This run uses the ASAP7 PDK with modified .lib files. The gates' delay, capacitance and power values were changed, so the results differ from those of the original ASAP7. The other PDK files (.lef, .gds, wire RC) are unchanged.

`src/rtl/pipe_stage_skid.sv`:
```
// Valid/ready pipeline stage with a 2-entry skid buffer, flush and per-transfer kill.
// Optional stall counter enabled by defining PIPE_STAGE_PERF_EN.
module pipe_stage_skid #(
   parameter int unsigned           DATA_W  = 64,
   parameter int unsigned           WEN_BIT = 0,
   parameter logic [DATA_W-1:0]     RST_VAL = '0
) (
   input  logic              clk,
   input  logic              rst_n,
   input  logic              in_valid,
   output logic              in_ready,
   input  logic [DATA_W-1:0] in_data,
   input  logic              in_kill,
   input  logic              flush,
   output logic              out_valid,
   input  logic              out_ready,
   output logic [DATA_W-1:0] out_data,
   output logic [31:0]       stall_cnt
);

   // Encoding is {skid_valid, main_valid}, so both handshake outputs come straight from flops.
   typedef enum logic [1:0] {
      EMPTY = 2'b00,
      ONE   = 2'b01,
      FULL  = 2'b11
   } state_e;

   state_e            state_q, state_d;
   logic [DATA_W-1:0] main_q, main_d;
   logic [DATA_W-1:0] skid_q, skid_d;
   logic [DATA_W-1:0] word_s;
   logic              accept_s;
   logic              drain_s;

   assign in_ready  = ~state_q[1];
   assign out_valid = state_q[0];
   assign out_data  = main_q;
   assign accept_s  = in_valid & ~state_q[1];
   assign drain_s   = state_q[0] & out_ready;

   // Incoming word with the write-enable bit squashed by kill.
   always_comb begin
      word_s          = in_data;
      word_s[WEN_BIT] = in_data[WEN_BIT] & ~in_kill;
   end

   // Next-state and payload routing; flush overrides any accept or drain.
   always_comb begin
      state_d = state_q;
      main_d  = main_q;
      skid_d  = skid_q;
      if (flush) begin
         state_d = EMPTY;
         main_d  = RST_VAL;
         skid_d  = RST_VAL;
      end else begin
         case (state_q)
            EMPTY: begin
               if (accept_s) begin
                  state_d = ONE;
                  main_d  = word_s;
               end else begin
                  state_d = EMPTY;
               end
            end
            ONE: begin
               if (accept_s && drain_s) begin
                  state_d = ONE;
                  main_d  = word_s;
               end else if (accept_s) begin
                  state_d = FULL;
                  skid_d  = word_s;
               end else if (drain_s) begin
                  state_d = EMPTY;
               end else begin
                  state_d = ONE;
               end
            end
            FULL: begin
               if (drain_s) begin
                  state_d = ONE;
                  main_d  = skid_q;
                  skid_d  = RST_VAL;
               end else begin
                  state_d = FULL;
               end
            end
            default: begin
               state_d = EMPTY;
               main_d  = RST_VAL;
               skid_d  = RST_VAL;
            end
         endcase
      end
   end

   // State and payload registers.
   always_ff @(posedge clk or negedge rst_n) begin
      if (!rst_n) begin
         state_q <= EMPTY;
         main_q  <= RST_VAL;
         skid_q  <= RST_VAL;
      end else begin
         state_q <= state_d;
         main_q  <= main_d;
         skid_q  <= skid_d;
      end
   end

`ifdef PIPE_STAGE_PERF_EN
   logic [31:0] stall_q, stall_d;

   // Saturating stall counter; flush deliberately leaves it alone.
   always_comb begin
      if (state_q[0] && !out_ready && (stall_q != 32'hFFFF_FFFF)) begin
         stall_d = stall_q + 32'd1;
      end else begin
         stall_d = stall_q;
      end
   end

   // Stall counter register.
   always_ff @(posedge clk or negedge rst_n) begin
      if (!rst_n) begin
         stall_q <= 32'd0;
      end else begin
         stall_q <= stall_d;
      end
   end

   assign stall_cnt = stall_q;
`else
   assign stall_cnt = 32'd0;
`endif

endmodule

```
`config.mk`:
```
export PLATFORM = asap7
export DESIGN_NAME = pipe_stage_skid
export DESIGN_NICKNAME = d
export VERILOG_FILES = /design/src/rtl/pipe_stage_skid.sv
export SDC_FILE = /design/constraint.sdc
export NUM_CORES = 1
export LEC_CHECK = 0
export BC_NLDM_LIB_FILES = /design/modified/asap7sc7p5t_AO_RVT_FF_nldm_211120.lib /design/modified/asap7sc7p5t_INVBUF_RVT_FF_nldm_220122.lib /design/modified/asap7sc7p5t_OA_RVT_FF_nldm_211120.lib /design/modified/asap7sc7p5t_SIMPLE_RVT_FF_nldm_211120.lib /design/modified/asap7sc7p5t_SEQ_RVT_FF_nldm_220123.lib
export BUFFER_PORTS_ARGS = -buffer_cell BUFx3_ASAP7_75t_R
export CAP_MARGIN = 10
export CORE_UTILIZATION = 50
export CORNER = BC
export DETAILED_ROUTE_END_ITERATION = 6
export PLACE_DENSITY = 0.75
export SYNTH_ARGS = -nofsm -noshare
export SYNTH_HDL_FRONTEND = slang
export SYNTH_SLANG_ARGS = --single-unit
```
`constraint.sdc`:
```
# times in ps, capacitances in fF
create_clock -name clk -period 210 [get_ports clk]
set_input_delay 31.5 -clock clk [delete_from_list [all_inputs] [get_ports clk]]
set_output_delay 31.5 -clock clk [all_outputs]
set_load 1 [all_outputs]
```
`asap7_excerpts/config.mk`:
```
# From asap7/config.mk (excerpt)
# The design's config.mk overrides what is set with ?=.
export DONT_USE_CELLS          = *x1p*_ASAP7* *xp*_ASAP7*
export DONT_USE_CELLS          += SDF* ICG*
export IO_PLACER_H             ?= M4
export IO_PLACER_V             ?= M5
export PLACE_DENSITY ?= 0.60
export MIN_ROUTING_LAYER       ?= M2
export MIN_CLK_ROUTING_LAYER   ?= M4
export MAX_ROUTING_LAYER       ?= M7
```
`asap7_excerpts/tech.lef`:
```
# From asap7/lef/asap7_tech_1x_201209.lef (excerpt)
LAYER M1
  TYPE ROUTING ;
  DIRECTION VERTICAL ;
  PITCH 0.036 ;
  WIDTH 0.018 ;
END M1
LAYER M2
  TYPE ROUTING ;
  DIRECTION HORIZONTAL ;
  WIDTH 0.018 ;
  PITCH 0.045 0.036 ;
END M2
LAYER M3
  TYPE ROUTING ;
  DIRECTION VERTICAL ;
  PITCH 0.036 ;
  WIDTH 0.018 ;
END M3
LAYER M4
  TYPE ROUTING ;
  DIRECTION HORIZONTAL ;
  PITCH 0.048 ;
  WIDTH 0.024 ;
END M4
LAYER M5
  TYPE ROUTING ;
  DIRECTION VERTICAL ;
  PITCH 0.048 ;
  WIDTH 0.024 ;
END M5
LAYER M6
  TYPE ROUTING ;
  DIRECTION HORIZONTAL ;
  PITCH 0.064 ;
  WIDTH 0.032 ;
END M6
LAYER M7
  TYPE ROUTING ;
  DIRECTION VERTICAL ;
  PITCH 0.064 ;
  WIDTH 0.032 ;
  TYPE ROUTING ;
  DIRECTION VERTICAL ;
END M7
# From asap7/lef/asap7sc7p5t_28_R_1x_220121a.lef (excerpt)
SITE asap7sc7p5t
  CLASS CORE ;
  SIZE 0.054 BY 0.270 ;
END asap7sc7p5t
```
`asap7_excerpts/setRC.tcl`:
```
# From asap7/setRC.tcl (excerpt)
# kohm/um and fF/um, for estimates until the routed wires are extracted.
set_layer_rc -layer M2 -resistance 4.62311E-02 -capacitance 1.84542E-01
set_layer_rc -layer M3 -resistance 3.63251E-02 -capacitance 1.53955E-01
set_layer_rc -layer M4 -resistance 2.03083E-02 -capacitance 1.89434E-01
set_layer_rc -layer M5 -resistance 1.93005E-02 -capacitance 1.71593E-01
set_layer_rc -layer M6 -resistance 1.18619E-02 -capacitance 1.76146E-01
set_layer_rc -layer M7 -resistance 1.25311E-02 -capacitance 1.47030E-01
set_wire_rc -signal -resistance 3.23151E-02 -capacitance 1.73323E-01
set_wire_rc -clock -resistance 5.13971E-02 -capacitance 1.44549E-01
```
`asap7_excerpts/modified/cells.lib`:
```
/* Modified .lib (not the original ASAP7 values) */
/* Excerpt of the modified library that the flow read. Cells: for some kinds of gate, the type with
   the most instances after synthesis of run 1. Some cells of the worst setup path after synthesis
   of run 1 are included. Some of that path's arcs have their delay table, with only the index
   points near the path's slews and loads. Where several tables fit an arc's edges, the slowest sets
   its delay; tables that set no delay on this path are left out. Further tables are examples, with
   their first few index points only. All files have the units and conditions of the first.
   Everything else is left out. */
/* /design/modified/asap7sc7p5t_AO_RVT_FF_nldm_211120.lib (modified) */
library (asap7sc7p5t_AO_RVT_FF_nldm_211120) {
  delay_model : table_lookup;
  capacitive_load_unit (1,ff);
  leakage_power_unit : "1pW";
  time_unit : "1ps";
  voltage_unit : "1V";
  nom_voltage : 0.77;
  lu_table_template (delay_template_7x7_x1) {
    variable_1 : input_net_transition;
    variable_2 : total_output_net_capacitance;
  }
  cell (AO21x1_ASAP7_75t_R) {
    area : 0.08748;
    leakage_power () {
      value : 58.2307;
    }
    pin (Y) {
      direction : output;
      function : "(A1 * A2) + (B)";
      timing () {
        related_pin : "A1";
        timing_sense : positive_unate;
        timing_type : combinational;
        cell_rise (delay_template_7x7_x1) {
          index_1 ("5, 10, 20");
          index_2 ("0.72, 1.44");
          values ( \
            "12.4286, 14.7214", \
            "13.3135, 15.6101", \
            "14.7787, 17.1173" \
          );
        }
      }
    }
    pin (A1) {
      direction : input;
      capacitance : 0.558007;
      rise_capacitance : 0.558007;
      fall_capacitance : 0.550437;
    }
    pin (A2) {
      direction : input;
      capacitance : 0.570756;
      rise_capacitance : 0.570756;
      fall_capacitance : 0.570601;
    }
    pin (B) {
      direction : input;
      capacitance : 0.571017;
      rise_capacitance : 0.564136;
      fall_capacitance : 0.571017;
    }
  }
}
/* /design/modified/asap7sc7p5t_INVBUF_RVT_FF_nldm_220122.lib (modified) */
library (asap7sc7p5t_INVBUF_RVT_FF_nldm_211120) {
  lu_table_template (delay_template_7x7_x1) {
    variable_1 : input_net_transition;
    variable_2 : total_output_net_capacitance;
  }
  cell (BUFx2_ASAP7_75t_R) {
    area : 0.0729;
    leakage_power () {
      value : 33.0519;
    }
    pin (Y) {
      direction : output;
      function : "A";
    }
    pin (A) {
      direction : input;
      capacitance : 0.507797;
      rise_capacitance : 0.507797;
      fall_capacitance : 0.507501;
    }
  }
  cell (BUFx3_ASAP7_75t_R) {
    area : 0.08748;
    pin (Y) {
      direction : output;
      function : "A";
      timing () {
        related_pin : "A";
        timing_sense : positive_unate;
        timing_type : combinational;
        cell_fall (delay_template_7x7_x1) {
          index_1 ("10, 20");
          index_2 ("2.88, 5.76");
          values ( \
            "19.559, 23.0002", \
            "23.4713, 26.9189" \
          );
        }
      }
    }
    pin (A) {
      direction : input;
      capacitance : 0.610291;
      rise_capacitance : 0.610162;
      fall_capacitance : 0.610291;
    }
  }
  cell (BUFx6f_ASAP7_75t_R) {
    area : 0.1458;
    pin (Y) {
      direction : output;
      function : "A";
      timing () {
        related_pin : "A";
        timing_sense : positive_unate;
        timing_type : combinational;
        cell_fall (delay_template_7x7_x1) {
          index_1 ("5, 10, 20");
          index_2 ("2.88, 5.76, 11.52");
          values ( \
            "14.8109, 16.8821, 20.3628", \
            "16.9737, 19.0298, 22.5362", \
            "20.8796, 22.9676, 26.4097" \
          );
        }
      }
    }
    pin (A) {
      direction : input;
      capacitance : 1.17318;
      rise_capacitance : 1.17318;
      fall_capacitance : 1.17007;
    }
  }
  cell (INVx1_ASAP7_75t_R) {
    area : 0.04374;
    leakage_power () {
      value : 13.0465;
    }
    pin (Y) {
      direction : output;
      function : "!A";
    }
    pin (A) {
      direction : input;
      capacitance : 0.560647;
      rise_capacitance : 0.560616;
      fall_capacitance : 0.560647;
    }
  }
  cell (INVx2_ASAP7_75t_R) {
    area : 0.05832;
    pin (Y) {
      direction : output;
      function : "!A";
      timing () {
        related_pin : "A";
        timing_sense : negative_unate;
        timing_type : combinational;
        cell_fall (delay_template_7x7_x1) {
          index_1 ("5, 10, 20, 40");
          index_2 ("1.44, 2.88");
          values ( \
            "7.42727, 10.2993", \
            "9.27757, 12.7824", \
            "11.6662, 16.3438", \
            "14.6407, 20.9621" \
          );
        }
      }
    }
    pin (A) {
      direction : input;
      capacitance : 1.08277;
      rise_capacitance : 1.08198;
      fall_capacitance : 1.08277;
    }
  }
}
/* /design/modified/asap7sc7p5t_OA_RVT_FF_nldm_211120.lib (modified) */
library (asap7sc7p5t_OA_RVT_FF_nldm_211120) {
  lu_table_template (delay_template_7x7_x1) {
    variable_1 : input_net_transition;
    variable_2 : total_output_net_capacitance;
  }
  power_lut_template (power_template_7x7_x1) {
    variable_1 : input_transition_time;
    variable_2 : total_output_net_capacitance;
  }
  cell (OA22x2_ASAP7_75t_R) {
    area : 0.1458;
    pin (Y) {
      direction : output;
      function : "(A1 * B1) + (A1 * B2) + (A2 * B1) + (A2 * B2)";
      timing () {
        related_pin : "B2";
        timing_sense : positive_unate;
        timing_type : combinational;
        when : "(A1 * A2 * !B1)";
        cell_fall (delay_template_7x7_x1) {
          index_1 ("10, 20");
          index_2 ("1.44, 2.88");
          values ( \
            "21.4432, 24.1076", \
            "24.8116, 27.4606" \
          );
        }
      }
    }
    pin (A1) {
      direction : input;
      capacitance : 0.568057;
      rise_capacitance : 0.560947;
      fall_capacitance : 0.568057;
    }
    pin (A2) {
      direction : input;
      capacitance : 0.60412;
      rise_capacitance : 0.603838;
      fall_capacitance : 0.60412;
    }
    pin (B1) {
      direction : input;
      capacitance : 0.523779;
      rise_capacitance : 0.523779;
      fall_capacitance : 0.523458;
    }
    pin (B2) {
      direction : input;
      capacitance : 0.574932;
      rise_capacitance : 0.574932;
      fall_capacitance : 0.568808;
    }
  }
  cell (OAI21x1_ASAP7_75t_R) {
    area : 0.11664;
    leakage_power () {
      value : 65.018;
    }
    pin (Y) {
      direction : output;
      function : "(!A1 * !A2) + (!B)";
      internal_power () {
        related_pin : "B";
        when : "(!A1 * A2)";
        rise_power (power_template_7x7_x1) {
          index_1 ("5, 10, 20");
          index_2 ("0.72, 1.44");
          values ( \
            "0.497647, 0.50727", \
            "0.486119, 0.491925", \
            "0.486257, 0.490663" \
          );
        }
      }
    }
    pin (A1) {
      direction : input;
      capacitance : 1.15247;
      rise_capacitance : 1.15247;
      fall_capacitance : 1.13918;
    }
    pin (A2) {
      direction : input;
      capacitance : 1.0034;
      rise_capacitance : 1.00218;
      fall_capacitance : 1.0034;
    }
    pin (B) {
      direction : input;
      capacitance : 1.28237;
      rise_capacitance : 1.28179;
      fall_capacitance : 1.28237;
    }
  }
}
/* /design/modified/asap7sc7p5t_SIMPLE_RVT_FF_nldm_211120.lib (modified) */
library (asap7sc7p5t_SIMPLE_RVT_FF_nldm_250407) {
  lu_table_template (delay_template_7x7) {
    variable_1 : input_net_transition;
    variable_2 : total_output_net_capacitance;
  }
  power_lut_template (power_template_7x7) {
    variable_1 : input_transition_time;
    variable_2 : total_output_net_capacitance;
  }
  cell (AND5x1_ASAP7_75t_R) {
    area : 0.11664;
    cell_leakage_power : 21.0517;
    leakage_power () {
      value : 21.0517;
    }
    pin (Y) {
      direction : output;
      function : "(A * B * C * D * E)";
      timing () {
        related_pin : "A";
        timing_sense : positive_unate;
        timing_type : combinational;
        cell_rise (delay_template_7x7) {
          index_1 ("5, 10, 20");
          index_2 ("5.76, 11.52, 23.04");
          values ( \
            "41.0106, 57.8995, 90.2027", \
            "42.2314, 59.1084, 91.4267", \
            "44.9032, 61.7966, 94.1056" \
          );
        }
      }
    }
    pin (A) {
      direction : input;
      capacitance : 0.486572;
      rise_capacitance : 0.484966;
      fall_capacitance : 0.486572;
    }
    pin (B) {
      direction : input;
      capacitance : 0.448094;
      rise_capacitance : 0.448094;
      fall_capacitance : 0.439381;
    }
    pin (C) {
      direction : input;
      capacitance : 0.446878;
      rise_capacitance : 0.446878;
      fall_capacitance : 0.437389;
    }
    pin (D) {
      direction : input;
      capacitance : 0.446601;
      rise_capacitance : 0.446601;
      fall_capacitance : 0.436592;
    }
    pin (E) {
      direction : input;
      capacitance : 0.481948;
      rise_capacitance : 0.481948;
      fall_capacitance : 0.471191;
    }
  }
  cell (NAND2x2_ASAP7_75t_R) {
    area : 0.1458;
    cell_leakage_power : 70.1026;
    leakage_power () {
      value : 70.1026;
    }
    pin (Y) {
      direction : output;
      function : "(!A) + (!B)";
      timing () {
        related_pin : "A";
        timing_sense : negative_unate;
        timing_type : combinational;
        cell_rise (delay_template_7x7) {
          index_1 ("5, 10");
          index_2 ("1.44, 2.88, 5.76");
          values ( \
            "12.8627, 16.2322, 22.7726", \
            "15.6122, 19.0021, 25.5842" \
          );
        }
      }
    }
    pin (A) {
      direction : input;
      capacitance : 2.01513;
      rise_capacitance : 2.01513;
      fall_capacitance : 1.95474;
    }
    pin (B) {
      direction : input;
      capacitance : 2.13289;
      rise_capacitance : 2.12923;
      fall_capacitance : 2.13289;
    }
  }
  cell (NOR2x1_ASAP7_75t_R) {
    area : 0.08748;
    cell_leakage_power : 17.8904;
    leakage_power () {
      value : 17.8904;
    }
    pin (Y) {
      direction : output;
      function : "(!A * !B)";
      timing () {
        related_pin : "A";
        timing_sense : negative_unate;
        timing_type : combinational;
        cell_rise (delay_template_7x7) {
          index_1 ("5, 10");
          index_2 ("0.72, 1.44");
          values ( \
            "6.93307, 8.86336", \
            "8.1784, 10.1703" \
          );
        }
      }
      internal_power () {
        related_pin : "B";
        rise_power (power_template_7x7) {
          index_1 ("5, 10, 20");
          index_2 ("0.72, 1.44");
          values ( \
            "0.833371, 0.85263", \
            "0.811958, 0.82793", \
            "0.808175, 0.816278" \
          );
        }
      }
    }
    pin (A) {
      direction : input;
      capacitance : 0.893341;
      rise_capacitance : 0.863255;
      fall_capacitance : 0.893341;
    }
    pin (B) {
      direction : input;
      capacitance : 0.905436;
      rise_capacitance : 0.905436;
      fall_capacitance : 0.903829;
    }
  }
  cell (OR3x1_ASAP7_75t_R) {
    area : 0.08748;
    cell_leakage_power : 35.6753;
    leakage_power () {
      value : 35.6753;
    }
    pin (Y) {
      direction : output;
      function : "(A) + (B) + (C)";
      timing () {
        related_pin : "C";
        timing_sense : positive_unate;
        timing_type : combinational;
        cell_fall (delay_template_7x7) {
          index_1 ("10, 20");
          index_2 ("0.72, 1.44");
          values ( \
            "24.14, 27.1424", \
            "26.1322, 29.1207" \
          );
        }
      }
    }
    pin (A) {
      direction : input;
      capacitance : 0.464123;
      rise_capacitance : 0.464123;
      fall_capacitance : 0.463252;
    }
    pin (B) {
      direction : input;
      capacitance : 0.435363;
      rise_capacitance : 0.427037;
      fall_capacitance : 0.435363;
    }
    pin (C) {
      direction : input;
      capacitance : 0.45885;
      rise_capacitance : 0.449546;
      fall_capacitance : 0.45885;
    }
  }
  cell (TIEHIx1_ASAP7_75t_R) {
    area : 0.04374;
    cell_leakage_power : 0.294048;
    leakage_power () {
      value : 0.294048;
    }
    pin (H) {
      direction : output;
      function : "1";
    }
  }
}
/* /design/modified/asap7sc7p5t_SEQ_RVT_FF_nldm_220123.lib (modified) */
library (asap7sc7p5t_SEQ_RVT_FF_nldm_220123) {
  lu_table_template (delay_template_7x7) {
    variable_1 : input_net_transition;
    variable_2 : total_output_net_capacitance;
  }
  power_lut_template (passive_power_template_7x1) {
    variable_1 : input_transition_time;
  }
  cell (DFFASRHQNx1_ASAP7_75t_R) {
    area : 0.37908;
    leakage_power () {
      value : 72.455;
    }
    pin (QN) {
      direction : output;
      function : "IQN";
      timing () {
        related_pin : "CLK";
        timing_sense : non_unate;
        timing_type : rising_edge;
        cell_rise (delay_template_7x7) {
          index_1 ("5, 10, 20");
          index_2 ("1.44, 2.88");
          values ( \
            "51.809, 59.2709", \
            "53.7613, 61.2268", \
            "57.2278, 64.6926" \
          );
        }
      }
    }
    pin (CLK) {
      direction : input;
      capacitance : 0.422648;
      rise_capacitance : 0.422648;
      fall_capacitance : 0.422485;
      internal_power () {
        when : "(!D * !RESETN * !SETN * !QN)";
        rise_power (passive_power_template_7x1) {
          index_1 ("5, 10");
          values ( \
            "0.384675, 0.379109" \
          );
        }
      }
    }
    pin (D) {
      direction : input;
      capacitance : 0.52368;
      rise_capacitance : 0.52368;
      fall_capacitance : 0.521229;
    }
    pin (RESETN) {
      direction : input;
      capacitance : 0.674444;
      rise_capacitance : 0.674444;
      fall_capacitance : 0.672255;
    }
    pin (SETN) {
      direction : input;
      capacitance : 0.978146;
      rise_capacitance : 0.976172;
      fall_capacitance : 0.978146;
    }
    ff (IQN,IQNN) {
      clear : "!SETN";
      clocked_on : "CLK";
      next_state : "!D";
      preset : "!RESETN";
    }
  }
}
```
# results with the modified .lib
Word level (Yosys, flattened, before mapping):

Cells that the tools add are included.

* equal/unequal tests: 8
* multiplexer cells: 16
* bitwise logic cells: 5
* reduce and logical (&&, ||, !) cells: 4

Operators by type and width (count)
* $mux 64: 7
* $pmux 64 s3: 2
* $ne 3x3->1 const B: 5
* $mux 2: 4
* $pmux 2 s3: 1
* $reduce_and 4->1: 1
* $and 1x1->1: 3
* $reduce_and 3->1: 1
* $eq 2x1->1 const B: 1
* $eq 2x2->1 const B: 1
* $logic_not 2->1: 1
* $mux 1: 2
* $ne 2x2->1 const B: 1
* $not 1->1: 2
* $logic_and 1x1->1: 1

* flip-flop bits (word level): 130
* input port bits: 70

Logic depth before layout (Yosys ltp):

Gate-level depths: netlist of run 1.

* depth after elaboration: 6
* depth in mapped cells: 7

Least setup slack after synthesis of run 1:

No wires, ideal clock.

* path kind: register to register
* from: register state_q[1]
* to: register main_q[11] (netlist: out_data[11])
* setup time: 19.6 ps
* arrival time: 186.3 ps
* data required time: 190.4 ps
* slack: 4.1 ps
* stages on the path, launching flop included: 8
* path buffers: 3
* cells stage by stage: DFFASRHQNx1 > BUFx6f > INVx2 > OA22x2 > BUFx6f > BUFx3 > OR3x1 > OAI21x1

* word-level cells in the longest chain between the ends: 5

Ends and longest elaborated chain
* start, declared: RTL line 28 `state_e state_q, state_d;`
* start signal, assigned: RTL line 104 `state_q <= state_d;`
* $not 1->1: RTL line 38 `assign accept_s = in_valid & ~state_q[1];`
* $and 1x1->1: RTL line 38
* $logic_and 1x1->1: RTL line 67 `if (accept_s && drain_s) begin`
* $ne 3x3->1 (no line)
* $reduce_and 3->1 (no line)
* end signal, assigned: RTL line 105 `main_q <= main_d;`
* end, declared: RTL line 29 `logic [DATA_W-1:0] main_q, main_d;`

Several ways; a longest one is shown, not always the timed one.
A chain may end at the register's enable or synchronous reset.

Worst setup path after layout of run 1:

* from: register state_q[1]
* to: register skid_q[25]

* word-level cells in the longest chain between the ends: 5

Ends and longest elaborated chain
* $not 1->1: RTL line 38
* $and 1x1->1: RTL line 38
* $logic_and 1x1->1: RTL line 67
* $ne 3x3->1 (no line)
* $reduce_and 4->1 (no line)
* end signal, assigned: RTL line 106 `skid_q <= skid_d;`
* end, declared: RTL line 30 `logic [DATA_W-1:0] skid_q, skid_d;`

Several ways; a longest one is shown, not always the timed one.

Cells and area after synthesis of run 1, for the excerpt's cell types:

Instances and area
* DFFASRHQNx1: count 130, area of all instances 49.280 sq um
* BUFx2: count 76, area of all instances 5.540 sq um
* NOR2x1: count 68, area of all instances 5.949 sq um
* INVx1: count 67, area of all instances 2.931 sq um
* OR3x1: count 64, area of all instances 5.599 sq um
* OAI21x1: count 63, area of all instances 7.348 sq um
* AO21x1: count 47, area of all instances 4.112 sq um
* AND5x1: count 46, area of all instances 5.365 sq um
* BUFx3: count 16, area of all instances 1.400 sq um
* BUFx6f: count 10, area of all instances 1.458 sq um
* INVx2: count 2, area of all instances 0.117 sq um
* NAND2x2: count 1, area of all instances 0.146 sq um
* OA22x2: count 1, area of all instances 0.146 sq um
* TIEHIx1: count 1, area of all instances 0.044 sq um
* types not in the excerpt (11): count 135, area of all instances 15.819 sq um
* total: count 727, area of all instances 105.253 sq um

Slew, load and delay along the worst setup path after synthesis of run 1:

No wires, ideal clock.

* path kind: register to register
* launch clock arrival: 0.0 ps

Arc by arc
* DFFASRHQNx1: arc CLK -> QN, edge in and out rise -> rise, slew at the input 0.0 ps, load 2.17 fF, cell delay 53.7 ps
* BUFx6f: arc A -> Y, edge in and out rise -> rise, slew at the input 29.5 ps, load 6.54 fF, cell delay 24.2 ps
* INVx2: arc A -> Y, edge in and out rise -> fall, slew at the input 13.4 ps, load 1.63 fF, cell delay 10.6 ps
* OA22x2: arc B2 -> Y, edge in and out fall -> fall, slew at the input 12.2 ps, load 2.07 fF, cell delay 23.4 ps
* BUFx6f: arc A -> Y, edge in and out fall -> fall, slew at the input 10.9 ps, load 5.45 fF, cell delay 19.1 ps
* BUFx3: arc A -> Y, edge in and out fall -> fall, slew at the input 10.3 ps, load 4.59 fF, cell delay 21.7 ps
* OR3x1: arc C -> Y, edge in and out fall -> fall, slew at the input 13.9 ps, load 1.28 fF, cell delay 27.3 ps
* OAI21x1: arc B -> Y, edge in and out fall -> rise, slew at the input 13.6 ps, load 0.52 fF, cell delay 6.3 ps

* arrival time: 186.3 ps
* data required time: 190.4 ps
* slack: 4.1 ps

# results with the modified .lib
==> results.txt, run 1 <==
Outcome: finished, violations left
Failing checks: negative setup slack
Seq. cell area: 49.28 sq um
Measured slew at the worst slew-check pin: 121.3 ps
Worst Path Max Fanout: 19
DRT antenna net count: 0
Worst EP required: 267 ps
M2 wire length: 875 um
Worst vdd ir: 8.635 mV
CP Launch Type: register
Worst skew pair latency: 76 ps
R2R Setup Slk: -16 ps
DRC Markers: 0
Gp weighted congestion: 0.5522
Final Hold Violating Endpoints: 0
Drt total wl: 2750 um
IO buf count: 135
PD cells: 17200 nW/um^2
Clock sinks: 130
Place WS: 1.044 ps
Critical Path AT: 283 ps
Leak: 36.41 nW
Largest net degree at the start of global routing: 70
Final Cycle Share: 107.5%
Vias in the first global route: 8258
Final setup viols: 130
Mean area per synthesized cell: 0.1448 sq um
Fmax: 4.430 GHz
Worst R2R Start: state_q[1]
Most common cell after layout, fill and taps aside: BUFx2
Reg2Reg Depth: 7
Global-route wire length before repair: 4070 um
Final HPWL DP: 1603 um
Minimum clock period: 225.7 ps
Sw Share: 23.67%
Hold Path Depth: 5
DR vias: 9104
Highest-count cells in the layout ignoring fill and taps: 183 x BUFx2, 160 x BUFx3, 130 x DFFASRHQNx1, 130 x TIEHIx1, 66 x NOR2x1
Setup TNS: -1032 ps
CTS tree: done
Core Region: 207.1 sq um
Final total power: 2.582 mW
Starting Density: 50.82%
Seq/Total Area, Yosys: 46.82%
Sequential Power Share: 29.3%
Full die area: 272.5 sq um
M3 Wirelength: 1385 um
Finished Core Util: 72.49%
First drt pass iteration count: 6
Area of the mapped netlist: 105.3 sq um
GR Util All Layers: 11.59%
Number of distinct library cells after synthesis: 25
Clk network pwr share: 47.7%
Area growth syn-to-layout: 42.62%
Pins Over Slew Limit: 0
Crit end category: register
Worst hold margin: 3.203 ps
Fin nets: 1268
Worst Min Path Start: in_data[25]
Comb power frac: 23.0%
Unrepaired setup endpoints after global routing: yes
I/O pin count: 168
Clock skew: 3.180 ps
# diodes: 0
Site Rows: 53
Max-Slew Margin vs Limit: 62.10%
Die Wd: 16.51 um
Int Pwr: 1.971 mW
Sw power: 0.6111 mW
RR Endpoint: skid_q[25]
Vias per cell: 6.913
Total grt overflow: 0
Hold crit path type: input port to register
Filler cell count: 962
WL/cell: 2.088 um
CTS Root Cell: BUFx4
Clock buffer count from CTS: 17
Clock buffer depth: 2
Synth warn: 1
#FFs+latches synth: 130
Critical path class: register to register
CTS H-Tree Depth: 4
Max Cap Violations: 0
Final WS setup: -15.72 ps
Die height: 16.51 um
Share of layout cells above drive strength 1: 38.48%
Endpoint, Worst Hold: out_data[25]
Clk slew on worst S/H paths: 13 ps
Post-Synthesis Cells: 727
DRT iter0 DRCs: 167
Routed wl M4: 369 um
Multi-input combinational cell area: 43.94 sq um
-- sequential cells by signal (all words and copies together), names as in the netlist --
name / flops
out_data: 64
skid_q: 64
state_q: 2
-- critical path, stage by stage, from the launching register on --
cell and delay [ps]:
DFFASRHQNx1 54, BUFx3 25, BUFx6f 19, NAND2x2 15, OR3x1 16, OA21x2 29
BUFx6f 28, AO21x1 16
-- synthesized netlist by cell type (all sizes together) --
cell type	number	area [sq um]
DFFASRHQN	130	49.28
OA21	1	0.1021
AOI21	19	2.216
AND5	46	5.365
NAND2	1	0.1458
AND3	20	1.750
NOR2	68	5.949
OA211	2	0.2333
OR3	64	5.599
AND2	3	0.3208
TIELO	1	0.04374
BUF	109	9.215
OAI21	63	7.348
INV	69	3.047
AOI22	45	6.561
AND4	18	1.837
AO21	66	6.051
TIEHI	1	0.04374
OA22	1	0.1458
-- per-stage QoR --
step                instance area, sq um  std cells
floorplan                          112.3        887
global placement                   123.6       1062
detailed placement                 123.6       1062
CTS                                142.9       1272
global route                       150.1       1317
finish                             150.1       1317
-- power groups by stage --
stage                     Sequential (mW)  Clock (mW)  Combinational [mW]
after CTS                           0.756        1.24               0.519
after global placement              0.772           0               0.427
final                               0.756        1.23               0.595
after floorplan                     0.767           0               0.273
after detailed placement            0.773           0               0.428
after global routing                0.758        1.27               0.618
-- worst max path at each step --
stage | from | endpoint | cells after the start
after floorplan | state_q[1] | out_data[11] | 7
after global placement | state_q[1] | skid_q[55] | 6
after detailed placement | state_q[1] | skid_q[55] | 6
after CTS | state_q[1] | in_ready | 2
after global routing | state_q[1] | skid_q[38] | 7
final | state_q[1] | skid_q[25] | 7
-- routing by layer --
| layer | GRT usage (%) | share of wire, % |
|---|---|---|
| M6 | 0 | 0 |
| M4 | 2.755 | 13 |
| M3 | 23.52 | 50 |
| M5 | 3.647 | 4.4 |
| M2 | 26.87 | 32 |
| M7 | 0 | 0 |
-- area by class of cell --
type                            count  area share [%]
Tie cell                          162           4.720
Tap cell                          106           2.059
Timing Repair Buffer              400           25.28
Multi-Input combinational cell    418           29.27
Sequential cell                   130           32.83
Clock inverter                      5          0.2622
Inverter                           69           2.069
Clock buffer                       27           3.506
-- repair_timing --
action                                 4_1_cts  5_1_grt
resized for setup                           17       67
setup endpoints to repair                   20      132
cloned                                       1       20
endpoints found under the hold margin      187        9
setup buffers                                6       17
pin swaps                                   13       66
hold buffers                               171        8
-- cells by family after synthesis --
| family | Yosys count | share of synthesized area (%) |
|---|---|---|
| buf+inv | 178 | 11.65 |
| other cells | 2 | 0.08311 |
| flops | 130 | 46.82 |
| compound gates | 197 | 21.53 |
| simple gates | 220 | 19.92 |
(Power assumes the default switching activity.)
==> run 2, diff against run 1 <==
HOLD_SLACK_MARGIN = 5.0   (was unset)
# results with the modified .lib
==> results.txt, run 2 (same netlist as run 1, synthesis figures left out) <==
Outcome: finished, violations left (unchanged)
Failing checks: negative setup slack (unchanged)
PD cells: 17140 nW/um^2 (was 17200 nW/um^2)
Area growth syn-to-layout: 42.07% (was 42.62%)
Largest net degree at the start of global routing: 70 (unchanged)
Clock buffer depth: 2 (unchanged)
DRT iter0 DRCs: 233 (was 167)
Clock buffer count from CTS: 17 (unchanged)
Final instance area: 149.5 sq um (was 150.1 sq um)
I/O pin count: 168 (unchanged)
Worst hold margin: 8.793 ps (was 3.203 ps)
Worst R2R Start: state_q[1] (unchanged)
DRC Markers: 0 (unchanged)
CTS tree: done (unchanged)
Reg2Reg Depth: 7 (unchanged)
Critical Path AT: 282 ps (was 283 ps)
WL/cell: 2.033 um (was 2.088 um)
M2 wire length: 884 um (was 875 um)
Final total power: 2.564 mW (was 2.582 mW)
Fin nets: 1269 (was 1268)
CP Launch Type: register (unchanged)
DRT antenna net count: 0 (unchanged)
Final HPWL DP: 1603 um (unchanged)
Clock sinks: 130 (unchanged)
Measured slew at the worst slew-check pin: 135.6 ps (was 121.3 ps)
Total grt overflow: 0 (unchanged)
Worst Min Path Start: in_data[61] (was in_data[25])
Post-Place Cell Area: 123.6 sq um (unchanged)
Most common cell after layout, fill and taps aside: BUFx2 (unchanged)
R2R Setup Slk: -15 ps (was -16 ps)
Worst vdd ir: 8.684 mV (was 8.635 mV)
Setup TNS: -1066 ps (was -1032 ps)
IO buf count: 135 (unchanged)
RR Endpoint: skid_q[50] (was skid_q[25])
First drt pass iteration count: 6 (unchanged)
Critical path class: register to register (unchanged)
Hold Path Depth: 5 (unchanged)
DR vias: 9031 (was 9104)
CTS H-Tree Depth: 4 (unchanged)
Die height: 16.51 um (unchanged)
Clk slew on worst S/H paths: 13 ps (about the same)
Share of layout cells above drive strength 1: 38.61% (was 38.48%)
Full die area: 272.5 sq um (unchanged)
Seq. cell area: 49.28 sq um (unchanged)
Place WS: 1.044 ps (unchanged)
M3 Wirelength: 1355 um (was 1385 um)
Routed wl M4: 330 um (was 369 um)
Minimum clock period: 224.6 ps (was 225.7 ps)
Core Region: 207.1 sq um (unchanged)
Gp weighted congestion: 0.5522 (unchanged)
Global-route wire length before repair: 4095 um (was 4070 um)
Sw Share: 23.69% (was 23.67%)
Die Wd: 16.51 um (unchanged)
Fmax: 4.453 GHz (was 4.430 GHz)
Leak: 36.27 nW (was 36.41 nW)
CTS Root Cell: BUFx4 (unchanged)
Clock skew: 3.339 ps (was 3.180 ps)
Starting Density: 50.82% (unchanged)
Final Cycle Share: 106.9% (was 107.5%)
Max Cap Violations: 0 (unchanged)
Hold crit path type: input port to register (unchanged)
Vias in the first global route: 8279 (was 8258)
Int Pwr: 1.956 mW (was 1.971 mW)
Final WS setup: -14.56 ps (was -15.72 ps)
Unrepaired setup endpoints after global routing: yes (unchanged)
Final Hold Violating Endpoints: 0 (unchanged)
Finished Core Util: 72.21% (was 72.49%)
Pins Over Slew Limit: 0 (unchanged)
Sw power: 0.6072 mW (was 0.6111 mW)
Placed insts: 1062 (unchanged)
# diodes: 0 (unchanged)
Final setup viols: 126 (was 130)
Crit end category: register (unchanged)
Highest-count cells in the layout ignoring fill and taps: 192 x BUFx2, 160 x BUFx3, 130 x DFFASRHQNx1, 130 x TIEHIx1 (was 183 x BUFx2, 160 x BUFx3, 130 x DFFASRHQNx1, 130 x TIEHIx1, 66 x NOR2x1)
GR Util All Layers: 11.66% (was 11.59%)
Worst EP required: 267 ps (about the same)
Endpoint, Worst Hold: skid_q[61] (was out_data[25])
Site Rows: 53 (unchanged)
Comb power frac: 22.5% (was 23.0%)
Clk network pwr share: 48.0% (was 47.7%)
Worst skew pair latency: 75 ps (was 76 ps)
Max-Slew Margin vs Limit: 57.63% (was 62.10%)
Vias per cell: 6.852 (was 6.913)
Drt total wl: 2679 um (was 2750 um)
Sequential Power Share: 29.5% (was 29.3%)
Multi-input combinational cell area: 43.86 sq um (was 43.94 sq um)
Filler cell count: 979 (was 962)
Worst Path Max Fanout: 16 (was 19)
Fin cells: 1318 (was 1317)
==> run 2: cell count changes in the layout (fill, tap and decap cells not counted) <==
cell,previous run,this run
BUFx12f,17,16
NOR2x1,66,65
BUFx4,1,2
BUFx4f,4,3
BUFx6f,37,31
BUFx2,183,192
==> run 2: how the worst max path moves through the flow <==
stage                           from      endpoint  slack (ps)  cells past startpoint
after global placement    state_q[1]    skid_q[55]           3                      6
after detailed placement  state_q[1]    skid_q[55]           1                      6
after floorplan           state_q[1]  out_data[11]           4                      7
final                     state_q[1]    skid_q[50]         -15                      7
after global routing      state_q[1]    skid_q[50]         -20                      7
after CTS                 state_q[1]      in_ready         -12                      2
==> run 2: area by class of cell <==
type	instances	area share, %
inverter	69	2.077
clock buffer	27	3.520
multi-input combinational	417	29.33
tie	162	4.739
tap	106	2.067
sequential	130	32.96
timing repair buffer	402	25.05
clock inverter	5	0.2633
==> run 2: power by group through the flow <==
stage	Sequential, mW	Clock, mW	Combinational, mW
after floorplan	0.767	0	0.273
after global placement	0.772	0	0.427
after detailed placement	0.773	0	0.428
after CTS	0.756	1.24	0.526
after global routing	0.758	1.27	0.599
final	0.756	1.23	0.576
==> run 2: routing by layer <==
metal  vias to the layer above  global-route usage, %  part of all wire [%]
M7                           -                      0                     0
M6                           0                      0                     0
M5                           0                  3.692                   4.0
M4                         120                  2.697                    12
M3                         775                  23.69                    51
M2                        4839                  27.06                    33
M1                        3297                      -                     -
==> run 2: critical path, stage by stage (launching register included) <==
cell         delay (ps)
DFFASRHQNx1          54
BUFx3                25
BUFx6f               19
NAND2x2              15
OR3x1                16
OA21x2               28
BUFx6f               27
AO21x2               19
==> run 2: what timing repair did <==
| item | 4_1_cts | 5_1_grt |
|---|---|---|
| setup endpoints to repair | 20 | 132 |
| pin swaps | 13 | 60 |
| cloned | 1 | 12 |
| hold endpoints to repair | 260 | 4 |
| gates resized for setup | 17 | 45 |
| hold buffers | 185 | 4 |
| setup buffers | 6 | 16 |
==> run 3, diff against run 2 <==
CORE_ASPECT_RATIO = 1.4   (was unset)
# results with the modified .lib
==> results.txt, run 3 (same netlist as run 1, synthesis figures left out) <==
Outcome: finished, violations left (unchanged)
Failing checks: negative setup slack (unchanged)
Worst skew pair latency: 76 ps (was 75 ps)
Drt total wl: 2804 um (was 2679 um)
Fmax: 4.445 GHz (was 4.453 GHz)
Crit path buffers/inverters: 3 (unchanged)
IO buf count: 135 (unchanged)
Final Cycle Share: 107.1% (was 106.9%)
I/O pin count: 168 (unchanged)
Die height: 19.17 um (was 16.51 um)
First drt pass iteration count: 4 (was 6)
# diodes: 0 (unchanged)
Vias in the first global route: 8655 (was 8279)
DRT antenna net count: 0 (unchanged)
M3 Wirelength: 1470 um (was 1355 um)
Measured slew at the worst slew-check pin: 124.1 ps (was 135.6 ps)
DRT iter0 DRCs: 200 (was 233)
Seq. cell area: 49.28 sq um (unchanged)
CTS Root Cell: BUFx4 (unchanged)
Critical Path AT: 283 ps (was 282 ps)
Worst hold margin: 8.555 ps (was 8.793 ps)
Routed wl M4: 343 um (was 330 um)
DRC Markers: 0 (unchanged)
Place WS: -7.366 ps (was 1.044 ps)
DR vias: 9168 (was 9031)
Clock buffer depth: 2 (unchanged)
Endpoint, Worst Hold: skid_q[4] (was skid_q[61])
CTS H-Tree Depth: 4 (unchanged)
Worst vdd ir: 8.594 mV (was 8.684 mV)
Filler cell count: 966 (was 979)
Largest net degree at the start of global routing: 73 (was 70)
Worst path top cell family by delay: buffers and inverters (unchanged)
Pins Over Slew Limit: 0 (unchanged)
RR Endpoint: skid_q[40] (was skid_q[50])
Area growth syn-to-layout: 42.46% (was 42.07%)
Full die area: 273.4 sq um (was 272.5 sq um)
Hold crit path type: input port to register (unchanged)
Site Rows: 63 (was 53)
Clock buffer count from CTS: 17 (unchanged)
Die Wd: 14.26 um (was 16.51 um)
Slowest stage delay, CP: 54 ps (about the same)
Final WS setup: -14.96 ps (was -14.56 ps)
Core Region: 207.6 sq um (was 207.1 sq um)
Global-route wire length before repair: 4359 um (was 4095 um)
CTS tree: done (unchanged)
Clk network pwr share: 44.6% (was 48.0%)
Total grt overflow: 0 (unchanged)
Most common cell after layout, fill and taps aside: BUFx2 (unchanged)
Multi-input combinational cell area: 43.84 sq um (was 43.86 sq um)
Post-Place Cell Area: 124.7 sq um (was 123.6 sq um)
Max Cap Violations: 0 (unchanged)
Final Hold Violating Endpoints: 0 (unchanged)
Worst R2R Start: state_q[1] (unchanged)
Setup TNS: -1278 ps (was -1066 ps)
Sw Share: 26.02% (was 23.69%)
Unrepaired setup endpoints after global routing: yes (unchanged)
Clk slew on worst S/H paths: 13 ps (about the same)
Critical path class: register to register (unchanged)
Sequential Power Share: 31.1% (was 29.5%)
Crit end category: register (unchanged)
Gp weighted congestion: 0.5378 (was 0.5522)
Final HPWL DP: 1659 um (was 1603 um)
Worst path most repeated cell: BUFx6f (unchanged)
Worst EP required: 268 ps (was 267 ps)
Clock sinks: 130 (unchanged)
Leak: 35.61 nW (was 36.27 nW)
Fin nets: 1285 (was 1269)
Highest-count cells in the layout ignoring fill and taps: 204 x BUFx2, 160 x BUFx3, 130 x DFFASRHQNx1, 130 x TIEHIx1 (was 192 x BUFx2, 160 x BUFx3, 130 x DFFASRHQNx1, 130 x TIEHIx1)
CP cell instances: BUFx3 > BUFx6f > NAND2x2 > OR3x1 > OA21x2 > BUFx6f > AO21x2 (unchanged)
CP Launch Type: register (unchanged)
Worst Path Max Fanout: 9 (was 16)
Hold Path Depth: 5 (unchanged)
Minimum clock period: 225.0 ps (was 224.6 ps)
Share of layout cells above drive strength 1: 39.25% (was 38.61%)
WL/cell: 2.071 um (was 2.033 um)
GR Util All Layers: 12.25% (was 11.66%)
Starting Density: 50.70% (was 50.82%)
Comb power frac: 24.4% (was 22.5%)
R2R Setup Slk: -15 ps (about the same)
Final instance area: 149.9 sq um (was 149.5 sq um)
CP max-delay cell: DFFASRHQNx1 (unchanged)
Sw power: 0.6343 mW (was 0.6072 mW)
Worst Min Path Start: in_data[4] (was in_data[61])
Final setup viols: 128 (was 126)
Max-Slew Margin vs Limit: 61.22% (was 57.63%)
Vias per cell: 6.771 (was 6.852)
Clock skew: 4.473 ps (was 3.339 ps)
Int Pwr: 1.803 mW (was 1.956 mW)
PD cells: 16260 nW/um^2 (was 17140 nW/um^2)
M2 wire length: 870 um (was 884 um)
Reg2Reg Depth: 7 (unchanged)
run 3: cell count changes in the layout (fill, tap and decap cells not counted), moves of 2 or more:
| cell | delta |
|---|---|
| INVx5 | +4 |
| INVx4 | +2 |
| BUFx6f | +10 |
| INVx3 | -2 |
| BUFx12f | -5 |
| BUFx2 | +12 |
| BUFx12 | -4 |
run 3: how the worst max path moves through the flow:
stage / cells past startpoint / to / slack (ps) / start
2_1_floorplan: 7 / out_data[11] / 4 / state_q[1]
3_3_place_gp: 5 / out_data[6] / -5 / state_q[1]
3_5_place_dp: 5 / out_data[8] / -7 / state_q[1]
4_1_cts: 7 / skid_q[37] / -9 / state_q[1]
5_1_grt: 7 / skid_q[40] / -20 / state_q[1]
6_report: 7 / skid_q[40] / -15 / state_q[1]
run 3: worst reg2reg max path, stage delays in order (launching register included):
cell and delay [ps]:
DFFASRHQNx1 54, BUFx3 27, BUFx6f 19, NAND2x2 14, OR3x1 20, OA21x2 29
BUFx6f 25, AO21x2 19
run 3: through the flow:
step | total power [mW] | instances | util [%]
after floorplan | 1.040 | 887 | -
after global placement | 1.203 | 1090 | 60.06
after detailed placement | 1.204 | 1090 | 60.06
after CTS | 2.412 | 1340 | 71.28
after global routing | 2.495 | 1354 | 72.23
final | 2.437 | 1354 | 72.23
run 3: repair_timing:
action                                  in CTS  in global routing
hold endpoints to repair                   172                  7
pin swaps                                   22                 19
cloned                                      11                  6
hold buffers                               193                  7
endpoints found under the setup margin     118                133
resized for setup                           43                 21
setup buffers                               15                  3
run 3: layout make-up:
| type | count | share of cell area [%] |
|---|---|---|
| tie | 162 | 4.726 |
| clock buffer | 22 | 2.771 |
| multi-input combinational | 418 | 29.24 |
| tap | 126 | 2.450 |
| timing repair buffer | 417 | 25.29 |
| sequential | 130 | 32.87 |
| inverter | 69 | 2.052 |
| clock inverter | 10 | 0.6029 |
run 3: power by group through the flow:
stage	registers [mW]	logic [mW]	clock network, mW
after floorplan	0.767	0.273	0
after global placement	0.774	0.429	0
after detailed placement	0.774	0.430	0
after CTS	0.757	0.566	1.09
after global routing	0.759	0.618	1.12
final	0.757	0.595	1.09
run 3: per-layer routing:
| layer | vias up | part of all wire (%) | track usage [%] |
|---|---|---|---|
| M7 | - | 0 | 0 |
| M1 | 3331 | - | - |
| M2 | 4923 | 31 | 25.78 |
| M4 | 125 | 12 | 3.178 |
| M6 | 0 | 0 | 0 |
| M5 | 0 | 4.3 | 3.984 |
| M3 | 789 | 52 | 26.69 |
